===== src/rtl/sched_pkg.sv =====
// Shared helpers for the slave request scheduler.
//   cnt_w(max) : width needed to hold the values 0..max inclusive.
// The tag record {dst, vc} has widths that depend on module parameters, and a
// package cannot take parameters. The typedef therefore lives in
// slave_req_scheduler, built from its own localparams.
package sched_pkg;

    function automatic int cnt_w(input int max);
        return $clog2(max + 1);
    endfunction

endpackage


===== src/rtl/rr_arbiter.sv =====
// Round-robin arbiter with a one-hot grant.
//   clk, rst : clock and synchronous active-low reset (pointer back to 0)
//   en       : grants are allowed this cycle
//   req      : request vector
//   gnt      : one-hot grant, all zero when en is low or there is no request
//   gnt_idx  : index of the winner. Only meaningful while |gnt is set.
// The winner is the first set request at or after the pointer, wrapping
// around. After a grant the pointer moves to the slot just past the winner.
module rr_arbiter #(
    parameter int NUM_REQ = 4,
    localparam int PW = $clog2(NUM_REQ)
) (
    input  logic               clk,
    input  logic               rst,
    input  logic               en,
    input  logic [NUM_REQ-1:0] req,
    output logic [NUM_REQ-1:0] gnt,
    output logic [PW-1:0]      gnt_idx
);

    logic [PW-1:0] ptr;
    logic [PW-1:0] win;
    logic          found;

    always_comb begin
        int k;
        k     = 0;
        win   = '0;
        found = 1'b0;
        gnt   = '0;
        for (int i = 0; i < NUM_REQ; i++) begin
            // Index wraps by subtraction, so NUM_REQ need not be a power of two.
            k = int'(ptr) + i;
            if (k >= NUM_REQ) k = k - NUM_REQ;
            if (!found && req[k]) begin
                found = 1'b1;
                win   = PW'(k);
            end
        end
        if (en && found) gnt[win] = 1'b1;
    end

    assign gnt_idx = win;

    always_ff @(posedge clk) begin
        if (!rst)
            ptr <= '0;
        else if (|gnt)
            ptr <= (win == PW'(NUM_REQ - 1)) ? '0 : win + PW'(1);
    end

endmodule


===== src/rtl/slave_req_scheduler.sv =====
// Credit-controlled scheduler that shares one in-order-reply slave between
// NUM_REQ NoC requester ports.
//   clk, rst         : clock and synchronous active-low reset
//   i_req_*          : per-requester valid, payload, return dst and return vc (packed)
//   o_req_ready      : one-hot grant. A request transfers on valid & ready.
//   o_slv_valid/data : registered issue stage toward the slave
//   i_slv_ready      : the slave accepts o_slv_* this cycle
//   i_rsp_valid      : slave reply. Replies come back in issue order.
//   o_rsp_*          : reply qualifier plus the return dst/vc of the oldest
//                      outstanding request
//   o_outstanding    : number of issued requests that have no reply yet
//   o_err            : sticky flag, set by a reply that arrives with nothing
//                      outstanding
module slave_req_scheduler
    import sched_pkg::*;
#(
    parameter int NUM_REQ          = 4,
    parameter int ADDRESS_WIDTH    = 4,
    parameter int VC_ADDRESS_WIDTH = 1,
    parameter int DATA_WIDTH       = 32,
    parameter int MAX_OUTSTANDING  = 12,
    localparam int CW = cnt_w(MAX_OUTSTANDING),
    localparam int QW = $clog2(MAX_OUTSTANDING),
    localparam int PW = $clog2(NUM_REQ)
) (
    input  logic                                 clk,
    input  logic                                 rst,
    input  logic [NUM_REQ-1:0]                   i_req_valid,
    input  logic [NUM_REQ*DATA_WIDTH-1:0]        i_req_data,
    input  logic [NUM_REQ*ADDRESS_WIDTH-1:0]     i_req_dst,
    input  logic [NUM_REQ*VC_ADDRESS_WIDTH-1:0]  i_req_vc,
    output logic [NUM_REQ-1:0]                   o_req_ready,
    output logic                                 o_slv_valid,
    output logic [DATA_WIDTH-1:0]                o_slv_data,
    input  logic                                 i_slv_ready,
    input  logic                                 i_rsp_valid,
    output logic                                 o_rsp_valid,
    output logic [ADDRESS_WIDTH-1:0]             o_rsp_dst,
    output logic [VC_ADDRESS_WIDTH-1:0]          o_rsp_vc,
    output logic [CW-1:0]                        o_outstanding,
    output logic                                 o_err
);

    typedef struct packed {
        logic [ADDRESS_WIDTH-1:0]    dst;
        logic [VC_ADDRESS_WIDTH-1:0] vc;
    } tag_t;

    // Per-requester views of the flat input buses.
    logic [NUM_REQ-1:0][DATA_WIDTH-1:0] req_data;
    tag_t [NUM_REQ-1:0]                 req_tag;

    assign req_data = i_req_data;

    for (genvar g = 0; g < NUM_REQ; g++) begin : g_tag
        assign req_tag[g].dst = i_req_dst[g*ADDRESS_WIDTH +: ADDRESS_WIDTH];
        assign req_tag[g].vc  = i_req_vc[g*VC_ADDRESS_WIDTH +: VC_ADDRESS_WIDTH];
    end

    logic [CW-1:0]      count;
    logic [QW-1:0]      wr_ptr;
    logic [QW-1:0]      rd_ptr;
    tag_t               tag_q [MAX_OUTSTANDING];
    logic               can_issue;
    logic [NUM_REQ-1:0] gnt;
    logic [PW-1:0]      gnt_idx;
    logic               gnt_fire;
    logic               rsp_fire;
    logic               orphan;

    // Only the registered count is used here. A reply in the same cycle does
    // not free its credit until the next cycle, which keeps the ready path
    // independent of i_rsp_valid.
    assign can_issue = rst && (count < CW'(MAX_OUTSTANDING)) &&
                       (!o_slv_valid || i_slv_ready);

    rr_arbiter #(.NUM_REQ(NUM_REQ)) u_arb (
        .clk     (clk),
        .rst     (rst),
        .en      (can_issue),
        .req     (i_req_valid),
        .gnt     (gnt),
        .gnt_idx (gnt_idx)
    );

    assign o_req_ready = gnt;
    assign gnt_fire    = |gnt;
    assign rsp_fire    = rst && i_rsp_valid && (count != '0);
    assign orphan      = rst && i_rsp_valid && (count == '0);

    assign o_rsp_valid   = rsp_fire;
    assign o_rsp_dst     = tag_q[rd_ptr].dst;
    assign o_rsp_vc      = tag_q[rd_ptr].vc;
    assign o_outstanding = count;

    // Issue register. A new grant overwrites it only when the slave takes the
    // current word or when the register is empty, because can_issue already
    // requires one of those.
    always_ff @(posedge clk) begin
        if (!rst) begin
            o_slv_valid <= 1'b0;
            o_slv_data  <= '0;
        end else if (gnt_fire) begin
            o_slv_valid <= 1'b1;
            o_slv_data  <= req_data[gnt_idx];
        end else if (i_slv_ready) begin
            o_slv_valid <= 1'b0;
        end
    end

    // Tag storage is not reset. Entries are only read at positions that were
    // written after the most recent reset, and count guards every read.
    always_ff @(posedge clk) begin
        if (gnt_fire) tag_q[wr_ptr] <= req_tag[gnt_idx];
    end

    always_ff @(posedge clk) begin
        if (!rst) begin
            wr_ptr <= '0;
            rd_ptr <= '0;
            count  <= '0;
            o_err  <= 1'b0;
        end else begin
            if (gnt_fire)
                wr_ptr <= (wr_ptr == QW'(MAX_OUTSTANDING - 1)) ? '0 : wr_ptr + QW'(1);
            if (rsp_fire)
                rd_ptr <= (rd_ptr == QW'(MAX_OUTSTANDING - 1)) ? '0 : rd_ptr + QW'(1);
            case ({gnt_fire, rsp_fire})
                2'b10:   count <= count + CW'(1);
                2'b01:   count <= count - CW'(1);
                default: count <= count;
            endcase
            if (orphan) o_err <= 1'b1;
        end
    end

endmodule


===== config.mk =====
export PLATFORM = ihp-sg13g2
export DESIGN_NAME = slave_req_scheduler
export DESIGN_NICKNAME = d
export VERILOG_FILES = /design/src/rtl/sched_pkg.sv /design/src/rtl/rr_arbiter.sv /design/src/rtl/slave_req_scheduler.sv
export SDC_FILE = /design/constraint.sdc
export NUM_CORES = 1
export LEC_CHECK = 0
export BUFFER_PORTS_ARGS = -buffer_cell sg13g2_buf_2
export CAP_MARGIN = 20
export CORE_ASPECT_RATIO = 1.75
export CORE_MARGIN = 20
export CORE_UTILIZATION = 40
export CTS_CLUSTER_DIAMETER = 80
export DETAILED_ROUTE_END_ITERATION = 16
export GPL_TIMING_DRIVEN = 0
export PLACE_DENSITY_LB_ADDON = 0.08
export SLEW_MARGIN = 20
export SYNTH_ARGS = -nofsm -noshare
export SYNTH_HDL_FRONTEND = slang
export SYNTH_SLANG_ARGS = --single-unit

===== constraint.sdc =====
create_clock -name clk -period 4.61 [get_ports clk]
set_clock_uncertainty 0.2 [all_clocks]
set_input_delay 0.461 -clock clk [delete_from_list [all_inputs] [get_ports clk]]
set_output_delay 0.461 -clock clk [all_outputs]
set_load 0.005 [all_outputs]

==> results.md, run 1 <==
* Outcome: finished, violations left
* Violations in the final reports: fanout limit
* Highest clock rate at 350 MHz
* Cell family with the largest share of critical-path delay: buffers and inverters
* Number of levels in the clock H-tree at 4
* Global route overflow at 0
* Initial Utilization at roughly two fifths
* Num CTS Buffers at 17
* CP max-delay cell: sg13g2_buf_1
* Detailed-routed wire length on Metal4 at 518 um
* Setup Viol. Count Final at 0
* Total via count after detailed routing at 4847
* Antenna Cells at 0
* Post-synthesis instance area at about 11000 um2
* Root buffer cell: sg13g2_buf_8
* Clock latency at the later pin of the worst-skew pair at about 0.29 ns
* Source of the worst register-to-register timing path: u_arb.ptr[1]
* Average cell area after synthesis at ~24 um2
* Detail-routed via count per cell at 5.78
* Highest ir drop seen on vdd at approximately 2.8 mV
* Post-DRT Antenna Nets at 0
* Post-CTS Repair Setup Buffers at 0
* Count of instances resized after the clock tree is built at 0
* Total length of routed wires at about 28000 um
* Metal2 wire length at roughly 15000 um
* TNS Setup at 0 ns
* Combined buffer and inverter count along the critical path at 8
* Power Dens Cells at between 150 and 200 nW/um2
* Total I/O pin count at roughly 200
* Worst slew margin relative to its limit at about four fifths
* Vertical extent of the die at approximately 260 um
* Pins Over Slew Limit at 0
* Largest net degree at the start of global routing at 17
* Maximum fanout encountered on the critical timing path at 8
* Initial antenna violation count at 0
* Primary flip-flop cell chosen by synthesis mapping: sg13g2_dfrbpq_1
* Number of max-cap violations at 0
* Yosys warning total at 1
* Metal3 wire length at 12300 um
* CTS tree: done
* Min-delay src: o_err
* Hold crit path type: flip-flop to flip-flop
* Max-fanout violation count at 1
* Cell repeated most along the worst path: sg13g2_buf_8
* Startpoint-to-endpoint class of the critical path: flip-flop to output pin
* Global placement routability congestion at 0.657
* Cell count after placement at 822
* Number of instances in the synthesized netlist at ~480
* Setup repair after global routing missed its margin: false
* Iter 0 DRT Violations at 165
* Least-Margin Pin Slew at 0.521 ns
* Number of standard-cell rows in the floorplan at 58
* Final WS setup at 1.75 ns
* Wire length of the first global-routing pass at between 40000 and 50000 um
* CTS clk-pin slew, worst paths at roughly 0.030 ns
* Share of layout cells above drive strength 1 at between 20 and 30%
* Fraction of the cycle the final worst path needs at just over 60%
* Top cells by area in the synthesized netlist: sg13g2_dfrbpq_1 49%, sg13g2_mux4_1 18%, sg13g2_mux2_1 10%
* Worst slack, placed at between 1.5 and 2 ns
* Half-perimeter wire length of the detailed placement result at approximately 24000 um
* Overall die area at approximately 44000 um2
* Count of cell types in the netlist at 34
* Number of hold violations in the final report at 0
* Worst Path Arrival at around 2.2 ns
* Post-route non-filler standard cell count at 839
* Hold buffer count at CTS at 0
* Number of buffers inserted by port buffering at 200
* Cell-by-cell trace of the critical path: buf_8 -> buf_1 -> or4_1 -> nand2_1 -> buf_8 -> buf_8 -> buf_1 -> buf_8 -> buf_1 -> nor3_1 -> buf_2
* Total Nets Final at 997
* Min Clock Period, post-route at 2.86 ns
* Core region area at approximately 28000 um2
* Fraction of synthesized cell area taken by the top area cell type at 48.6%
* Most common library cells after synthesis: 112 x sg13g2_dfrbpq_1, 64 x sg13g2_mux2_1, 52 x sg13g2_mux4_1, 32 x sg13g2_a21o_1, 32 x sg13g2_and3_1
* 1st-pass router iterations at 4
* Total power at about 3 mW
* Cell type with the largest total area after synthesis: sg13g2_dfrbpq_1
* CP peak stage delay at 0.34 ns
* DRC violation count after routing at 0
* Fin util at between 50% and 60%
* CP startpoint: u_arb.ptr[1]
* Leakage at 909 nW
* Die outline width at 167 um
* Top-count cell post-synth: sg13g2_dfrbpq_1
* Synthesis-to-layout area growth at 32.0%
* Critical path data required time at slightly below 4 ns
* Number of global-route vias before repair at between 5k and 6k
* Total GRT Usage at under 10%
* Startpoint type of the worst setup path: flip-flop
* Well-tap cell count at 0
* Average detailed-routed wire length per instance at between 30 and 40 um
* Fin area at 14900 um2
* Total of flip-flops plus latches after synthesis at around 110
* Kind of end point of the critical path: output pin
* Post-DP Area at about 14000 um2
* Hold_ws at 0.0850 ns
* Max clock buf depth at 2
* Share of synthesized area occupied by flip-flops and latches at 48.6%
* Clock Sink Count at between 100 and 150
per-layer routing:
metal   share of wire [%]  GRT usage, %  up-vias
Metal5                  0             0        -
Metal4                1.9             0        0
Metal3                 44          13.5       72
Metal2                 54          22.1     2238
Metal1                  -             -     2537
sequential cells by signal (all words and copies together) (netlist names), named ones only:
register,flops
rd_ptr,4
u_arb.ptr,2
tag_q,60
o_slv_valid,1
o_err,1
o_slv_data,32
wr_ptr,4
o_outstanding,4
placed cells by master (no fill, tap or decap), types with 13 or more instances in the layout:
cell             synthesis  layout
sg13g2_and3_1           32      32
sg13g2_nor2_1           19      19
sg13g2_buf_2             7     207
sg13g2_buf_1            31      65
sg13g2_mux2_1           64      64
sg13g2_a21oi_1          13      13
sg13g2_tiehi             1     112
sg13g2_mux4_1           52      52
sg13g2_a21o_1           32      32
sg13g2_dfrbpq_1        112     112
sg13g2_buf_16            0      16
report_power, final:
part	internal [mW]	switching, mW	total, mW
Clock	0.519	0.275	0.795
Sequential	1.50	0.0511	1.55
Combinational	0.357	0.241	0.598
Total	2.37	0.567	2.94
final cells by class:
type | count | area (um2)
fillers | 1496 | 12900
tie cells | 112 | 813
plain buffers | 56 | 650
flip-flops and latches | 112 | 5490
repair buffers | 234 | 2060
inverters | 11 | 59.9
multi-input cells | 297 | 5090
clock buffers | 17 | 749
kinds of logic (layout without fill, tap and decap cells):
family,Yosys count,count (layout),share of synthesized area [%]
AND/OR/NAND/NOR,118,118,10.8
multiplexers,116,116,27.8
flip-flops,112,112,48.6
buffers and inverters,67,318,6.28
AO/OA/AOI/OAI,58,58,5.83
XOR/XNOR,5,5,0.643
other,1,112,0.0643
worst reg2reg max path: stages (launching register included):
cell             delay, ns
sg13g2_dfrbpq_1       0.18
sg13g2_buf_8          0.08
sg13g2_buf_1          0.13
sg13g2_or4_1          0.25
sg13g2_nand2_1        0.06
sg13g2_buf_8          0.10
sg13g2_buf_8          0.08
sg13g2_buf_1          0.34
sg13g2_buf_8          0.19
sg13g2_buf_1          0.33
sg13g2_mux4_1         0.34
sg13g2_a21o_1         0.12
worst paths after layout:
check                           cells past startpoint             end  slack (ns)
worst max-delay path                               11  o_req_ready[0]        1.75
worst min-delay path                                2           o_err        0.08
worst max register to register                     11  o_slv_data[11]        2.09
worst min register to register                      2           o_err        0.08
(Power assumes the default switching activity.)
==> run 2, diff against run 1 <==
Clock period 4.61 ns to 2.9 ns, I/O delays scaled along.
==> results.md, run 2 (synthesis gave the netlist of run 1 again) <==
* Outcome: finished, violations left
* Violations in the final reports: fanout limit
* Highest ir drop seen on vdd at 4.38 mV (+59%)
* Antenna Cells at 0 (unchanged)
* Fin area at 14900 um2 (+0.11%)
* Post-route non-filler standard cell count at 840 (+0.12%)
* Largest Register: tag_q
* Total GRT Usage at 8.65% (about the same)
* Kind of end point of the critical path: output pin
* Total power at 4.68 mW (+59%)
* Worst Path Arrival at 2.20 ns (about the same)
* Initial Utilization at 40.6% (unchanged)
* Fin util at 53.7% (+0.059 points)
* Well-tap cell count at 0 (unchanged)
* Half-perimeter wire length of the detailed placement result at 23600 um (unchanged)
* Number of standard-cell rows in the floorplan at 58 (unchanged)
* Largest registers in the final layout: tag_q: 60 flops, o_slv_data: 32 flops
* TNS Setup at 0 ns (unchanged)
* CTS tree: done
* Critical path data required time at 2.41 ns (-1.54 ns)
* Clock network fraction of total power at 27.0% (about the same)
* Vertical extent of the die at 262 um (unchanged)
* Hold crit path type: primary input to flip-flop
* Clock Sink Count at 112 (unchanged)
* Total I/O pin count at 204 (unchanged)
* Iter 0 DRT Violations at 172 (+4.2%)
* Number of buffers inserted by port buffering at 200 (unchanged)
* Global route overflow at 0 (unchanged)
* Most common library cell in the layout ignoring fill and taps: sg13g2_buf_2
* Number of global-route vias before repair at 5386 (+0.093%)
* Maximum fanout encountered on the critical timing path at 8 (unchanged)
* Leakage at 908 nW (about the same)
* Least-Margin Pin Slew at 0.549 ns (+0.0278 ns)
* Detail-routed via count per cell at 5.79 (+0.15%)
* Startpoint type of the worst setup path: flip-flop
* Average detailed-routed wire length per instance at 33.0 um (about the same)
* Worst slew margin relative to its limit at 78.1% (-1.1 points)
* Post-DP Area at 14200 um2 (unchanged)
* Max clock buf depth at 2 (unchanged)
* CTS clk-pin slew, worst paths at 0.03 ns (about the same)
* Clock latency at the later pin of the worst-skew pair at 0.30 ns (about the same)
* Setup Viol. Count Final at 0 (unchanged)
* 1st-pass router iterations at 4 (unchanged)
* Sw frac at 19.3% (+0.024 points)
* Largest net degree at the start of global routing at 17 (unchanged)
* Total length of routed wires at 27700 um (+0.12%)
* Max-fanout violation count at 1 (unchanged)
* Fraction of the cycle the final worst path needs at between 90 and 100%
* Combinational share of power at 20.4% (about the same)
* Core region area at 27800 um2 (unchanged)
* Number of levels in the clock H-tree at 4 (unchanged)
* Sequential share of power at 52.6% (about the same)
* Cell count after placement at 822 (unchanged)
* Setup repair after global routing missed its margin: false
* Overall die area at 43800 um2 (unchanged)
* Post-DRT Antenna Nets at 0 (unchanged)
* Share of layout cells above drive strength 1 at 29.3% (-0.035 points)
* Wire length of the first global-routing pass at 41400 um (about the same)
* Num CTS Buffers at 17 (unchanged)
* Root buffer cell: sg13g2_buf_8
* Global placement routability congestion at 0.657 (unchanged)
* Count of instances resized after the clock tree is built at 0 (unchanged)
* Initial antenna violation count at 0 (unchanged)
* Total via count after detailed routing at 4860 (+0.27%)
* Post-CTS Repair Setup Buffers at 0 (unchanged)
* Register-to-register setup slack at 0.37 ns (-1.72 ns)
* Switching Power at 0.902 mW (+59%)
* Highest clock rate at roughly 370 MHz
* Min Clock Period, post-route at ~2.7 ns
* Number of hold violations in the final report at 0 (unchanged)
* Most frequent cells in the layout: 207 x sg13g2_buf_2, 112 x sg13g2_dfrbpq_1, 112 x sg13g2_tiehi, 65 x sg13g2_buf_1, 64 x sg13g2_mux2_1
* Synthesis-to-layout area growth at 32.2%
* Internal Dissipation at 3.78 mW (+59%)
* Pins Over Slew Limit at 0 (unchanged)
* Die outline width at 167 um (unchanged)
* Startpoint-to-endpoint class of the critical path: flip-flop to output pin
* Number of max-cap violations at 0 (unchanged)
* Flip-flop count of the largest register, all copies and words added at 60 (unchanged)
* Power Dens Cells at 314 nW/um2 (+59%)
* Total Nets Final at 998 (+0.10%)
* DRC violation count after routing at 0 (unchanged)
[run 2: final timing paths]
path	from	end	cells after the start
worst max-delay path	u_arb.ptr[1]	o_req_ready[0]	11
worst min-delay path	rst	o_slv_data[10]	3
worst min register to register	o_err	o_err	2
worst max register to register	u_arb.ptr[1]	o_slv_data[11]	11
[run 2: worst max-delay path: stages, from the launching register on]
cell and delay [ns]:
sg13g2_dfrbpq_1 0.18, sg13g2_buf_8 0.08, sg13g2_buf_1 0.13, sg13g2_or4_1 0.25, sg13g2_nand2_1 0.06, sg13g2_buf_8 0.10, sg13g2_buf_8 0.08, sg13g2_buf_1 0.34
sg13g2_buf_8 0.18, sg13g2_buf_1 0.29, sg13g2_nor3_1 0.11, sg13g2_buf_2 0.11
[run 2: power by group through the flow]
stage | Sequential [mW] | Clock (mW) | Combinational, mW
2_1_floorplan | 2.46 | 0 | 0.621
3_3_place_gp | 2.47 | 0 | 0.909
3_5_place_dp | 2.48 | 0 | 0.958
4_1_cts | 2.46 | 1.29 | 0.962
5_1_grt | 2.48 | 1.34 | 1.03
6_report | 2.46 | 1.26 | 0.954
[run 2: layout make-up]
cell class	count	area, um2
plain buffers	56	650
clock buffers	17	749
fillers	1496	12900
inverters	11	59.9
multi-input cells	297	5090
flip-flops and latches	112	5490
tie cells	112	813
repair buffers	235	2080
[run 2: stage by stage]
step | setup slack [ns] | hold WS (ns)
global route | 0.0724 | 0.0309
finish | 0.209 | 0.0454
CTS | 0.169 | 0.0280
floorplan | 1.30 | 0.0693
detailed placement | 0.297 | 0.0767
global placement | 1.03 | 0.0714
[run 2: layer usage]
metal | part of all wire (%) | GRT usage (%) | vias up | wire length [um]
Metal4 | 2.1 | 0 | 0 | 574
Metal5 | 0 | 0 | - | 0
Metal3 | 44 | 13.5 | 84 | 12300
Metal2 | 54 | 22.1 | 2238 | 14800
Metal1 | - | - | 2538 | -
[run 2: what timing repair did]
action                                  CTS  global route
endpoints found under the setup margin    0             0
hold endpoints to repair                  1             0
hold buffers                              1             0
==> run 3, diff against run 2 <==
Settings changed: CTS_BUF_LIST set to sg13g2_buf_16, RECOVER_POWER set to 50.
==> results.md, run 3 (synthesis gave the netlist of run 1 again) <==
* TNS Setup at 0 ns (unchanged)
* Average detailed-routed wire length per instance at 33.0 um (+0.12%)
* Largest registers in the final layout: tag_q: 60 flops, o_slv_data: 32 flops
* Global placement routability congestion at 0.657 (unchanged)
* Total I/O pin count at 204 (unchanged)
* CTS tree: done
* Initial Utilization at 40.6% (unchanged)
* Switching Power at 0.899 mW (-0.33%)
* Worst Path Arrival at 2.14 ns (-0.06 ns)
* CP startpoint: u_arb.ptr[1]
* Global route overflow at 0 (unchanged)
* Total Nets Final at 997 (-0.10%)
* Crit Reg-Reg Endpoint: o_slv_data[11]
* Setup repair after global routing missed its margin: false
* Number of hold violations in the final report at 0 (unchanged)
* Core region area at 27800 um2 (unchanged)
* Largest net degree at the start of global routing at 17 (unchanged)
* Post-DRT Antenna Nets at 0 (unchanged)
* Clock network fraction of total power at 27.4% (+0.4 points)
* Hold buffer count at CTS at 0 (-1)
* Final WS setup at 0.269 ns (+0.0602 ns)
* Wire length of the first global-routing pass at 41500 um (about the same)
* Number of global-route vias before repair at 5374 (-0.22%)
* Iter 0 DRT Violations at 194 (+13%)
* Largest Register: tag_q
* Max-fanout violation count at 1 (unchanged)
* Kind of end point of the critical path: output pin
* Worst slew margin relative to its limit at 59.6% (-18 points)
* Number of buffers inserted by port buffering at 200 (unchanged)
* Highest ir drop seen on vdd at 6.44 mV (+47%)
* Pins Over Slew Limit at 0 (unchanged)
* Outcome: finished, violations left
* DRC violation count after routing at 0 (unchanged)
* Number of levels in the clock H-tree at 4 (unchanged)
* Capturing instance or port of the critical path: o_req_ready[0]
* Most frequent cells in the layout: 163 x sg13g2_buf_2, 112 x sg13g2_buf_1, 112 x sg13g2_dfrbpq_1, 112 x sg13g2_tiehi, 64 x sg13g2_mux2_1
* Initial antenna violation count at 0 (unchanged)
* Clock Sink Count at 112 (unchanged)
* Vertical extent of the die at 262 um (unchanged)
* Leakage at 908 nW (about the same)
* Total GRT Usage at 8.65% (about the same)
* Source of the worst register-to-register timing path: u_arb.ptr[1]
* Fraction of the cycle the final worst path needs at 90.7% (-2.1 points)
* Startpoint-to-endpoint class of the critical path: flip-flop to output pin
* Number of standard-cell rows in the floorplan at 58 (unchanged)
* Power Dens Cells at 316 nW/um2 (+0.73%)
* Startpoint type of the worst setup path: flip-flop
* Num CTS Buffers at 17 (unchanged)
* Overall die area at 43800 um2 (unchanged)
* Max clock buf depth at 2 (unchanged)
* Most common library cell in the layout ignoring fill and taps: sg13g2_buf_2
* Synthesis-to-layout area growth at 31.1%
* Well-tap cell count at 0 (unchanged)
* Detail-routed via count per cell at 5.76 (-0.52%)
* Worst hold path depth at 3 (unchanged)
* Total length of routed wires at 27700 um (about the same)
* Critical path data required time at 2.41 ns (about the same)
* Sw frac at 19.2% (-0.043 points)
* 1st-pass router iterations at 4 (unchanged)
* Min Clock Period, post-route at 2.63 ns (-0.0602 ns)
* Violations in the final reports: fanout limit
* Flip-flop count of the largest register, all copies and words added at 60 (unchanged)
* Total via count after detailed routing at 4829 (-0.64%)
* Highest clock rate at 380 MHz (+2.3%)
* Depth of the most critical reg-to-reg path at 11 (unchanged)
* Sequential share of power at 52.7% (about the same)
* Clock latency at the later pin of the worst-skew pair at 0.21 ns (-0.09 ns)
* Combinational share of power at 19.8% (-0.6 points)
* Filler Cells Inserted at 1527 (+2.1%)
* Number of max-cap violations at 0 (unchanged)
* Hold crit path type: primary input to flip-flop
* Least-Margin Pin Slew at 1.01 ns (+0.464 ns)
* Worst slack, placed at 0.297 ns (unchanged)
* Total power at 4.67 mW (-0.10%)
* Antenna Cells at 0 (unchanged)
* Maximum fanout encountered on the critical timing path at 8 (unchanged)
* Half-perimeter wire length of the detailed placement result at 23600 um (unchanged)
* Internal Dissipation at 3.77 mW (about the same)
* Setup Viol. Count Final at 0 (unchanged)
* Root buffer cell: sg13g2_buf_16
* Post-CTS Repair Setup Buffers at 0 (unchanged)
* Share of layout cells above drive strength 1 at 23.4% (-5.9 points)
* CTS clk-pin slew, worst paths at 0.03 ns (about the same)
* Register-to-register setup slack at 0.39 ns (+0.02 ns)
* Count of instances resized after the clock tree is built at 0 (unchanged)
* Die outline width at 167 um (unchanged)
run 3: cell count changes in the layout (fill, tap and decap cells not counted), sizes merged:
cell         change
dlygate4sd3      -1
run 3: through the flow:
stage | util [%] | instances | cell area (um2) | hold slack, ns
4_1_cts | 53.7 | 839 | 14900 | 0.0391
2_1_floorplan | - | 588 | 12100 | 0.0693
3_5_place_dp | 51.0 | 822 | 14200 | 0.0767
5_1_grt | 53.3 | 839 | 14800 | 0.0372
3_3_place_gp | 50.1 | 788 | 13900 | 0.0714
6_report | 53.3 | 839 | 14800 | 0.0673
run 3: layout make-up:
| type | instances | area [um2] | share of cell area (%) |
|---|---|---|---|
| timing repair buffer | 234 | 1990 | 13.4 |
| tie | 112 | 813 | 5.49 |
| buffer | 56 | 610 | 4.12 |
| inverter | 11 | 59.9 | 0.405 |
| sequential | 112 | 5490 | 37.1 |
| multi-input combinational | 297 | 5070 | 34.3 |
| clock buffer | 17 | 771 | 5.21 |
run 3: worst min-delay path by stage:
stage	from	end	slack (ns)
3_5_place_dp	o_err	o_err	0.08
6_report	i_rsp_valid	o_err	0.07
2_1_floorplan	o_err	o_err	0.07
3_3_place_gp	o_err	o_err	0.07
4_1_cts	i_rsp_valid	o_err	0.04
5_1_grt	i_rsp_valid	o_err	0.04
run 3: routing by layer:
layer | wire [um] | part of all wire [%] | global-route usage, % | vias up
Metal1 | - | - | - | 2536
Metal2 | 15000 | 54 | 22.1 | 2222
Metal3 | 12300 | 44 | 13.5 | 71
Metal4 | 437 | 1.6 | 0 | 0
Metal5 | 0 | 0 | 0 | -
run 3: power by group through the flow:
| stage | Sequential [mW] | Combinational (mW) | Clock [mW] |
|---|---|---|---|
| after floorplan | 2.46 | 0.621 | 0 |
| after global placement | 2.47 | 0.909 | 0 |
| after detailed placement | 2.48 | 0.958 | 0 |
| after CTS | 2.47 | 0.961 | 1.31 |
| after global routing | 2.48 | 1.00 | 1.35 |
| final | 2.46 | 0.928 | 1.28 |
run 3: worst max-delay path, stage by stage, from the launching register on:
cell and delay [ns]:
sg13g2_dfrbpq_1 0.17, sg13g2_buf_1 0.09, sg13g2_buf_1 0.15, sg13g2_nand2_1 0.07
sg13g2_a221oi_1 0.28, sg13g2_nor2_1 0.20, sg13g2_buf_8 0.13, sg13g2_buf_1 0.22
sg13g2_buf_4 0.15, sg13g2_buf_1 0.18, sg13g2_nor3_1 0.16, sg13g2_buf_2 0.12
